<file path="config.mk">
export PLATFORM = asap7
export DESIGN_NAME = dmem_arbiter
export DESIGN_NICKNAME = d
export VERILOG_FILES = /design/src/rtl/dmem_arbiter.sv
export SDC_FILE = /design/constraint.sdc
export NUM_CORES = 1
export LEC_CHECK = 0
export ABC_AREA = 1
export BUFFER_PORTS_ARGS = -buffer_cell BUFx2_ASAP7_75t_R
export CAP_MARGIN = 30
export CORE_UTILIZATION = 52
export CORNER = TC
export DETAILED_ROUTE_END_ITERATION = 6
export GPL_TIMING_DRIVEN = 0
export PLACE_DENSITY = 0.82
export SLEW_MARGIN = 20
export SYNTH_ARGS = -nofsm -noshare
export SYNTH_HDL_FRONTEND = slang
export SYNTH_SLANG_ARGS = --single-unit
</file>
<file path="constraint.sdc">
# times in ps, capacitances in fF
create_clock -name clk -period 285 [get_ports clk]
set_input_delay 28.5 -clock clk [delete_from_list [all_inputs] [get_ports clk]]
set_output_delay 28.5 -clock clk [all_outputs]
set_load 2 [all_outputs]
</file>
<file path="src/rtl/dmem_arbiter.sv">
// Two-port data-memory arbiter: port A (CPU) and port B (loader/debug) share one memory port.
// Define ARB_ROUND_ROBIN_EN for round-robin tie-breaking; otherwise port A wins every tie.
module dmem_arbiter #(
  parameter int ADDR_W = 8,
  parameter int DATA_W = 8
) (
  input  logic              clk,
  input  logic              rst,
  input  logic              a_req,
  input  logic              a_we,
  input  logic [ADDR_W-1:0] a_addr,
  input  logic [DATA_W-1:0] a_wdata,
  output logic              a_gnt,
  output logic              a_rvalid,
  output logic [DATA_W-1:0] a_rdata,
  input  logic              b_req,
  input  logic              b_we,
  input  logic [ADDR_W-1:0] b_addr,
  input  logic [DATA_W-1:0] b_wdata,
  output logic              b_gnt,
  output logic              b_rvalid,
  output logic [DATA_W-1:0] b_rdata,
  output logic [ADDR_W-1:0] mem_address,
  output logic [DATA_W-1:0] mem_write_data,
  output logic              mem_write,
  output logic              mem_read,
  input  logic [DATA_W-1:0] mem_read_data,
  output logic              busy
);

`ifdef ARB_ROUND_ROBIN_EN
  localparam bit RR_EN = 1'b1;
`else
  localparam bit RR_EN = 1'b0;
`endif

  typedef enum logic [1:0] {IDLE, ACCESS, RESP} state_t;
  typedef enum logic {PORT_A, PORT_B} port_t;

  state_t            state, state_next;
  port_t             last_winner, cmd_port, winner;
  logic              win;
  logic              cmd_we;
  logic [ADDR_W-1:0] cmd_addr;
  logic [DATA_W-1:0] cmd_wdata;

  always_comb begin
    win        = 1'b0;
    winner     = PORT_A;
    state_next = state;
    case (state)
      IDLE, RESP: begin
        state_next = IDLE;
        if (a_req && b_req) begin
          win    = 1'b1;
          // last_winner is tracked in both builds; only round-robin consults it
          winner = (RR_EN && last_winner == PORT_A) ? PORT_B : PORT_A;
        end else if (a_req) begin
          win    = 1'b1;
          winner = PORT_A;
        end else if (b_req) begin
          win    = 1'b1;
          winner = PORT_B;
        end
        if (win) state_next = ACCESS;
      end
      ACCESS:  state_next = RESP;
      default: state_next = IDLE;
    endcase
  end

  always_ff @(posedge clk or negedge rst) begin
    if (!rst) begin
      state       <= IDLE;
      last_winner <= PORT_B;
      cmd_port    <= PORT_A;
      cmd_we      <= 1'b0;
      cmd_addr    <= '0;
      cmd_wdata   <= '0;
    end else begin
      state <= state_next;
      if (win) begin
        last_winner <= winner;
        cmd_port    <= winner;
        cmd_we      <= (winner == PORT_A) ? a_we    : b_we;
        cmd_addr    <= (winner == PORT_A) ? a_addr  : b_addr;
        cmd_wdata   <= (winner == PORT_A) ? a_wdata : b_wdata;
      end
    end
  end

  always_ff @(posedge clk or negedge rst) begin
    if (!rst) begin
      a_rdata <= '0;
      b_rdata <= '0;
    end else if (state == ACCESS && !cmd_we) begin
      if (cmd_port == PORT_A) a_rdata <= mem_read_data;
      else                    b_rdata <= mem_read_data;
    end
  end

  always_comb begin
    busy           = (state == ACCESS);
    mem_address    = cmd_addr;
    mem_write_data = cmd_wdata;
    mem_write      = busy && cmd_we;
    mem_read       = busy && !cmd_we;
    a_gnt          = busy && (cmd_port == PORT_A);
    b_gnt          = busy && (cmd_port == PORT_B);
    a_rvalid       = (state == RESP) && !cmd_we && (cmd_port == PORT_A);
    b_rvalid       = (state == RESP) && !cmd_we && (cmd_port == PORT_B);
  end

endmodule

</file>
==> reports/summary.txt, run 1 <==
# diodes -> 0
reg2reg start -> state[0]$_DFF_PN0_
First DRT Iteration DRCs -> 20
crit path capture -> a_rvalid
I/O Pins -> 85
worst hold path type -> input pin to asynchronous set/reset pin
nature of the critical path endpoint -> output pin
r2r setup slk -> 21 ps
max-cap viol count -> 0
clk sink count -> 36
asr flop ratio synth -> 100%
share of the synthesized area in the top cell type -> 41.9%
Remaining DRCs -> 0
Synth cell types -> 22
Hold Slack -> 1.10 ps
Worst VDD drop -> 2760 µV
clk slew on worst S/H paths -> 33 ps
RSZ-0062 raised after global routing -> false
routed len/inst -> 1.56 µm
Max Freq -> 3630 MHz
Design Area, Final -> 46.5 µm²
cell area after synthesis -> 32.6 µm²
Arr. time, crit path -> 247 ps
Synth top cells by count -> 42 x AOI21x1, 36 x DFFASRHQNx1, 35 x INVx1
Final Skew -> 3.69 ps
Vias/cell -> 5.64
Comb pwr share -> 53.8%
Crit Path Class -> flip-flop to output pin
crit start category -> flip-flop
final setup vio count -> 0
Synth-to-Final Area Change -> 42.7%
synth warn -> 1
TritonCTS clock tree -> done
filler instances -> 318
dpl hpwl -> 510 µm
Leakage Power -> 30.6 nW
CP max FO -> 10
cell taking the most area after synthesis -> DFFASRHQNx1
Avg Cell Area, Syn -> 0.150 µm²
Die Width -> 9.91 µm
non-filler cells in the finished layout -> 450
final worst-path cycle share -> 96.6%
synthesized flop and latch total -> 36
number of global-route vias before repair -> 2514
worst skew pair latency -> 51 ps
H-tree Lvls -> 2
Clk pwr share -> 12.6%
nets@finish -> 437
global-route wire length before repair -> 1150 µm
gr ovfl total -> 0
Least-Margin Pin Slew -> 157 ps
sequential area share after synthesis -> 41.9%
TNS Setup -> 0 ps
switching part of the total power -> 41.4%
DR vias -> 2537
count leader, synth -> AOI21x1
Starting Density -> 52.8%
Fin. Hold Viols -> 0
CTS max path bufs -> 2
final wirelength -> 703 µm
IO Port Bufs -> 84
share of cells above drive strength 1 -> 44.1%
Power Density -> 14500 nW/µm²
GPL Wtd Cong -> 0.549
core area -> 61.7 µm²
Top FF cell, synth -> DFFASRHQNx1
area post-placement -> 41.9 µm²
crit path from -> cmd_we$_DFFE_PN0P_
NetSw -> 0.278 mW
DP Cell Count -> 394
Post-Synthesis Cells -> 217
Seq pwr share -> 33.6%
total track usage -> 9.05%
Rows -> 29
post-layout min period -> 275 ps
TritonCTS buffer count -> 5
Worst slew margin -> 51.0%
top post-synthesis cells by area -> DFFASRHQNx1 42%, AOI21x1 15%, OAI21x1 9.0%
status -> completed
reg2reg path depth -> 8
Internal -> 0.394 mW
clk root buf -> BUFx2
die area -> 98.3 µm²
DRT Pass-1 Iters -> 4
worst flop-to-flop path endpoint -> mem_write_data[5]$_DFFE_PN0P_
Max Slew Vio Count -> 0
largest net degree at the start of global routing -> 37
Die Ht -> 9.91 µm
ANT nets after route -> 0
Req. time, crit path -> 257 ps
## worst min path at each step
stage,start,end,slack [ps],cells after the start
2_1_floorplan,rst,a_rdata[0]$_DFFE_PN0P_,7,0
3_3_place_gp,a_addr[0],mem_address[0]$_DFFE_PN0P_,51,3
3_5_place_dp,a_addr[2],mem_address[2]$_DFFE_PN0P_,51,3
4_1_cts,mem_read_data[2],b_rdata[2]$_DFFE_PN0P_,0.5,3
5_1_grt,rst,b_rdata[7]$_DFFE_PN0P_,2,1
6_report,rst,b_rdata[7]$_DFFE_PN0P_,1,1
## logic make-up after synthesis
group	share of synthesized area, %
buffers and inverters	10.1
AOI/OAI and AO/OA	24.4
DFF	41.9
and+or+nand+nor	23.4
other	0.134
## power groups by stage
stage          logic, mW  registers [mW]  clock network (mW)
2_1_floorplan      0.238           0.229                   0
3_3_place_gp       0.327           0.230                   0
3_5_place_dp       0.330           0.231                   0
4_1_cts            0.356           0.226              0.0850
5_1_grt            0.381           0.228              0.0908
6_report           0.362           0.226              0.0850
## cell usage in the layout, fill, tap and decap left out
| cell | synthesis | final |
|---|---|---|
| BUFx2 | 7 | 140 |
| AOI21x1 | 42 | 42 |
| DFFASRHQNx1 | 36 | 36 |
| TIEHIx1 | 1 | 36 |
| INVx1 | 35 | 35 |
| OAI21x1 | 25 | 25 |
| NAND2x1 | 16 | 16 |
| NOR2x1 | 9 | 9 |
| NAND2x2 | 9 | 9 |
| NAND3x1 | 8 | 8 |
| NOR3x1 | 9 | 8 |
| BUFx3 | 3 | 7 |
| BUFx6f | 2 | 4 |
| INVx2 | 3 | 2 |
| AND3x1 | 2 | 2 |
| NOR3x2 | 1 | 2 |
| AND4x1 | 2 | 2 |
| AND2x4 | 2 | 2 |
| BUFx12f | 2 | 2 |
| INVx4 | 0 | 1 |
| NOR2x2 | 1 | 1 |
| NAND3x2 | 1 | 1 |
| OA22x2 | 1 | 1 |
| BUFx8 | 0 | 1 |
## critical path, stage by stage (launching register included)
cell	delay [ps]
DFFASRHQNx1	79
BUFx2	51
AND4x1	40
BUFx2	23
## through the flow
stage	total power, mW	util, %	setup WS (ps)
floorplan	0.467	-	57.3
finish	0.673	75.3	9.76
global route	0.700	75.3	0.427
detailed placement	0.561	67.9	42.5
global placement	0.557	67.9	45.3
CTS	0.667	73.7	3.91
## metal layers
metal	up-vias	track usage (%)	part of all wire, %	wire length [µm]
M6	0	0	0	0
M5	0	2.46	3.7	26
M1	1000	-	-	-
M7	-	0	0	0
M3	170	18.4	50	354
M4	41	4.71	13	91
M2	1326	18.7	33	230
## area by class of cell
cell class              instances  area, µm²  share of cell area (%)
repair buffers                132       9.71                    20.9
multi-input cells             128       15.7                    33.8
clock buffers                   8      0.685                    1.47
tie cells                      36       1.57                    3.39
plain buffers                  14       1.71                    3.67
inverters                      38       1.74                    3.73
flip-flops and latches         36       13.6                    29.4
well taps                      58       1.69                    3.64
## state kept, by name, indices dropped and copies added (netlist names)
signal / cells
cmd_we: 1
a_rdata: 8
cmd_port: 1
b_rdata: 8
mem_write_data: 8
state: 2
mem_address: 8
## what timing repair did
item,in CTS,in global routing
hold buffers,36,6
setup buffers,0,6
gates resized for setup,7,0
endpoints found under the hold margin,19,10
pin swaps,0,1
endpoints found under the setup margin,4,3
No activity file was read; power rests on OpenSTA's default activity.
==> inputs of run 2 (changes only) <==
- CORE_UTILIZATION: 52 -> 56
- PLACE_DENSITY: 0.82 -> 0.87
- clock period: 285 -> 330 ps (I/O delays scaled with it)
==> run 2 against run 1 <==
Effect of this change: core utilization is 6.3 points higher; die area down 5.7%; count of clock-buffer cells in the layout unchanged.
==> reports/summary.txt, run 2 (synthesis results as in run 1) <==
share of cells above drive strength 1 -> 41.8% (-2.3 points)
most common cell after layout, fill and taps aside -> BUFx2
TritonCTS clock tree -> done
CTS max path bufs -> 2 (unchanged)
area post-placement -> 41.8 µm² (-0.28%)
First DRT Iteration DRCs -> 10 (-50%)
Worst VDD drop -> 3410 µV (+24%)
status -> completed
Die Width -> 9.63 µm (-2.9%)
largest net degree at the start of global routing -> 37 (unchanged)
Final Skew -> 4.61 ps (+0.921 ps)
clk slew on worst S/H paths -> 34 ps (about the same)
clk root buf -> BUFx2
ANT nets after route -> 0 (unchanged)
Hold Slack -> 3.61 ps (+2.51 ps)
storage element area -> 13.6 µm² (unchanged)
total track usage -> 10.2% (+1.1 points)
CP max FO -> 10 (unchanged)
worst hold path type -> input pin to asynchronous set/reset pin
most frequent cells in the layout -> 132 x BUFx2, 42 x AOI21x1, 36 x DFFASRHQNx1, 36 x TIEHIx1, 35 x INVx1
Setup WS pre-CTS -> 84.3 ps (+41.8 ps)
worst setup margin -> 22.1 ps (+12.3 ps)
Rows -> 27 (-6.9%)
DRT Pass-1 Iters -> 4 (unchanged)
Max Slew Vio Count -> 0 (unchanged)
crit start category -> flip-flop
TNS Setup -> 0 ps (unchanged)
# diodes -> 0 (unchanged)
nature of the critical path endpoint -> output pin
Synth-to-Final Area Change -> 38.0%
global-route wire length before repair -> 1170 µm (+1.7%)
dpl hpwl -> 504 µm (-1.1%)
DP Cell Count -> 390 (-1.0%)
Die Ht -> 9.63 µm (-2.9%)
Vias/cell -> 5.81 (+3.1%)
Least-Margin Pin Slew -> 160 ps (+3.11 ps)
filler instances -> 242 (-24%)
Arr. time, crit path -> 275 ps (+28 ps)
Remaining DRCs -> 0 (unchanged)
Layout Utilization -> 81.6% (+6.3 points)
core area -> 55.1 µm² (-11%)
cts repair resizes -> 0 (-7)
Leakage Power -> 28.9 nW (-5.7%)
Tot Pwr -> 0.571 mW (-15%)
Max Freq -> 3250 MHz
clk sink count -> 36 (unchanged)
multi-input logic area -> 15.6 µm² (-0.83%)
final wirelength -> 701 µm (-0.28%)
GPL Wtd Cong -> 0.539 (-1.8%)
Starting Density -> 59.1% (+6.3 points)
die area -> 92.7 µm² (-5.7%)
Design Area, Final -> 45.0 µm² (-3.2%)
gr ovfl total -> 0 (unchanged)
Req. time, crit path -> 297 ps (+40 ps)
Power Density -> 12700 nW/µm² (-12%)
final setup vio count -> 0 (unchanged)
IO Port Bufs -> 84 (unchanged)
TritonCTS buffer count -> 5 (unchanged)
Crit Path Class -> flip-flop to output pin
routed len/inst -> 1.62 µm (+3.9%)
nets@finish -> 423 (-3.2%)
H-tree Lvls -> 2 (unchanged)
I/O Pins -> 85 (unchanged)
post-layout min period -> 308 ps
number of global-route vias before repair -> 2598 (+3.3%)
max-cap viol count -> 0 (unchanged)
DR vias -> 2512 (-0.99%)
Worst slew margin -> 50.0% (-0.97 points)
final worst-path cycle share -> 93.3%
worst skew pair latency -> 52 ps (about the same)
Fin. Hold Viols -> 0 (unchanged)
r2r setup slk -> 70 ps (+49 ps)
RSZ-0062 raised after global routing -> false
non-filler cells in the finished layout -> 432 (-4.0%)
-- run 2: cell count changes in the layout (fill, tap and decap cells not counted) --
cell / delta
BUFx2: -8
NOR3x1: +1
BUFx3: -4
NOR3x2: -1
INVx2: +1
BUFx6f: -2
INVx4: -1
-- run 2: cell type report --
class / instances / area share (%)
multi-input cells: 128 / 34.7
clock buffers: 8 / 1.52
repair buffers: 118 / 19.1
flip-flops and latches: 36 / 30.4
tie cells: 36 / 3.50
well taps: 54 / 3.50
inverters: 38 / 3.79
plain buffers: 14 / 3.53
-- run 2: path summary, 6_finish.rpt --
path | from | end | cells past startpoint
max | cmd_port$_DFFE_PN0P_ | b_rvalid | 5
min | rst | mem_address[3]$_DFFE_PN0P_ | 1
max reg2reg | state[0]$_DFF_PN0_ | mem_address[4]$_DFFE_PN0P_ | 8
min reg2reg | b_rdata[0]$_DFFE_PN0P_ | b_rdata[0]$_DFFE_PN0P_ | 3
max in group asynchronous | rst | a_rdata[3]$_DFFE_PN0P_ | 1
min in group clk | mem_read_data[7] | a_rdata[7]$_DFFE_PN0P_ | 3
-- run 2: repair_timing --
item / in CTS / in global routing
setup buffers: 0 / 0
hold endpoints to repair: 17 / 0
hold buffers: 34 / 0
-- run 2: critical path, stage by stage, from the launching register on --
cell and delay, ps:
DFFASRHQNx1 60, BUFx2 27, BUFx3 33, INVx2 38, AND4x1 39, BUFx2 23
-- run 2: where the power goes --
part           total [mW]  internal, mW  switching [mW]  leakage [nW]
clock network      0.0730        0.0314          0.0415         0.716
logic               0.303         0.121           0.181          21.9
registers           0.195         0.180          0.0150          6.31
-- run 2: layer usage --
layer	part of all wire (%)	global-route usage [%]	up-vias	wire length [µm]
M7	0	0	-	0
M6	0	0	0	0
M5	5.1	3.88	0	36
M4	13	4.98	50	88
M3	51	21.4	171	358
M2	31	19.6	1318	218
M1	-	-	973	-
==> inputs of run 3 (changes only) <==
- CORE_ASPECT_RATIO: unset -> 2
- CORE_UTILIZATION: 56 -> 30
- PLACE_DENSITY: 0.87 -> 0.53
==> run 3 against run 2 <==
Effect of this change: global-route usage decreased by 3.9 points; hold slack got worse by 2.3 ps; wire length grew 7.8%; count of clock-buffer cells in the layout shrank 1; sequential share of layout area is 1.1 points lower; critical path type unchanged; largest cell class unchanged; highest routed layer unchanged.
==> reports/summary.txt, run 3 (synthesis results as in run 1) <==
reg2reg start -> state[0]$_DFF_PN0_
Req. time, crit path -> 297 ps (about the same)
TritonCTS buffer count -> 5 (unchanged)
global-route wire length before repair -> 1240 µm (+6.7%)
ANT nets after route -> 0 (unchanged)
number of global-route vias before repair -> 2612 (+0.54%)
core area -> 106 µm² (+93%)
r2r setup slk -> 68 ps (-2 ps)
clk slew on worst S/H paths -> 22 ps (-12 ps)
DP Cell Count -> 444 (+14%)
total track usage -> 6.31% (-3.9 points)
CTS max path bufs -> 2 (unchanged)
max-cap viol count -> 0 (unchanged)
CP max FO -> 10 (unchanged)
DR vias -> 2474 (-1.5%)
post-layout min period -> 307 ps (-0.626 ps)
IO Port Bufs -> 84 (unchanged)
Least-Margin Pin Slew -> 168 ps (+8.53 ps)
Starting Density -> 30.6% (-28 points)
Remaining DRCs -> 0 (unchanged)
Synth-to-Final Area Change -> 43.4%
TNS Setup -> 0 ps (unchanged)
most frequent cells in the layout -> 125 x BUFx2, 42 x AOI21x1, 36 x DFFASRHQNx1, 36 x TIEHIx1, 35 x INVx1
Vias/cell -> 5.10 (-12%)
routed len/inst -> 1.56 µm (-3.9%)
nature of the critical path endpoint -> output pin
most common cell after layout, fill and taps aside -> BUFx2
worst skew pair latency -> 55 ps (+3 ps)
nets@finish -> 423 (unchanged)
Final Skew -> 3.46 ps (-1.16 ps)
# diodes -> 0 (unchanged)
crit path from -> cmd_port$_DFFE_PN0P_
final setup vio count -> 0 (unchanged)
Die Ht -> 16.7 µm (+74%)
Setup WS pre-CTS -> 82.7 ps (-1.60 ps)
die area -> 157 µm² (+69%)
clk root buf -> BUFx4
Max Freq -> 3250 MHz (+0.20%)
Tot Pwr -> 0.588 mW (+2.9%)
Die Width -> 9.37 µm (-2.7%)
H-tree Lvls -> 2 (unchanged)
Rows -> 54 (+100%)
largest net degree at the start of global routing -> 37 (unchanged)
RSZ-0062 raised after global routing -> false
clk sink count -> 36 (unchanged)
GPL Wtd Cong -> 0.564 (+4.5%)
Arr. time, crit path -> 274 ps (about the same)
Worst VDD drop -> 2400 µV (-30%)
final worst-path cycle share -> 93.1% (-0.19 points)
gr ovfl total -> 0 (unchanged)
Max Slew Vio Count -> 0 (unchanged)
Fin. Hold Viols -> 0 (unchanged)
share of cells above drive strength 1 -> 41.6% (-0.15 points)
Design Area, Final -> 46.7 µm² (+3.9%)
Crit Path Class -> flip-flop to output pin
Hold Slack -> 1.33 ps (-2.28 ps)
crit start category -> flip-flop
I/O Pins -> 85 (unchanged)
dpl hpwl -> 593 µm (+18%)
First DRT Iteration DRCs -> 27 (+17)
Setup Fix Bufs, Post-CTS -> 0 (unchanged)
Leakage Power -> 29.3 nW (+1.2%)
Worst slew margin -> 47.4% (-2.7 points)
Layout Utilization -> 44.0% (-38 points)
DRT Pass-1 Iters -> 2 (-2)
TritonCTS clock tree -> done
status -> completed
area post-placement -> 43.4 µm² (+3.8%)
non-filler cells in the finished layout -> 485 (+12%)
Power Density -> 12600 nW/µm² (-0.93%)
worst setup margin -> 22.7 ps (+0.626 ps)
final wirelength -> 756 µm (+7.8%)
reg2reg path depth -> 8 (unchanged)
worst hold path type -> input pin to asynchronous set/reset pin
## run 3: cell count changes in the layout (fill, tap and decap cells not counted)
cell | before | now
BUFx2 | 132 | 125
BUFx4 | 0 | 5
BUFx8 | 1 | 2
## run 3: critical path: stages, from the launching register on
cell,delay (ps)
DFFASRHQNx1,57
BUFx2,27
BUFx3,33
INVx2,38
AND4x1,40
BUFx2,23
## run 3: final timing paths
check | to
worst min-delay path | b_rdata[7]$_DFFE_PN0P_
min in group clk | a_rdata[7]$_DFFE_PN0P_
max in group asynchronous | mem_write_data[7]$_DFFE_PN0P_
worst min register to register | b_rdata[6]$_DFFE_PN0P_
worst max register to register | mem_address[4]$_DFFE_PN0P_
worst max-delay path | b_rvalid
## run 3: power by group
group	internal (mW)	total (mW)	switching, mW
sequential	0.181	0.195	0.0145
clock	0.0476	0.0898	0.0422
combinational	0.121	0.302	0.181
total	0.350	0.588	0.238
## run 3: what timing repair did
item                                    in CTS  in global routing
endpoints found under the hold margin       17                  0
endpoints found under the setup margin       0                  0
gates resized for setup                      0                  0
hold buffers                                34                  0
## run 3: per-layer routing
layer  wire [µm]  share of wire (%)  GRT usage [%]
M2           262                 35           12.5
M3           404                 53           13.8
M4            67                8.9           2.72
M5            22                2.9           1.66
M6             0                  0              0
M7             0                  0              0
## run 3: cell type report
cell class              instances  area, µm²
tie cells                      36       1.57
repair buffers                118       8.60
clock buffers                   7      0.860
well taps                     108       3.15
flip-flops and latches         36       13.6
inverters                      38       1.71
plain buffers                  14       1.59
fillers                       590       59.6
multi-input cells             128       15.6
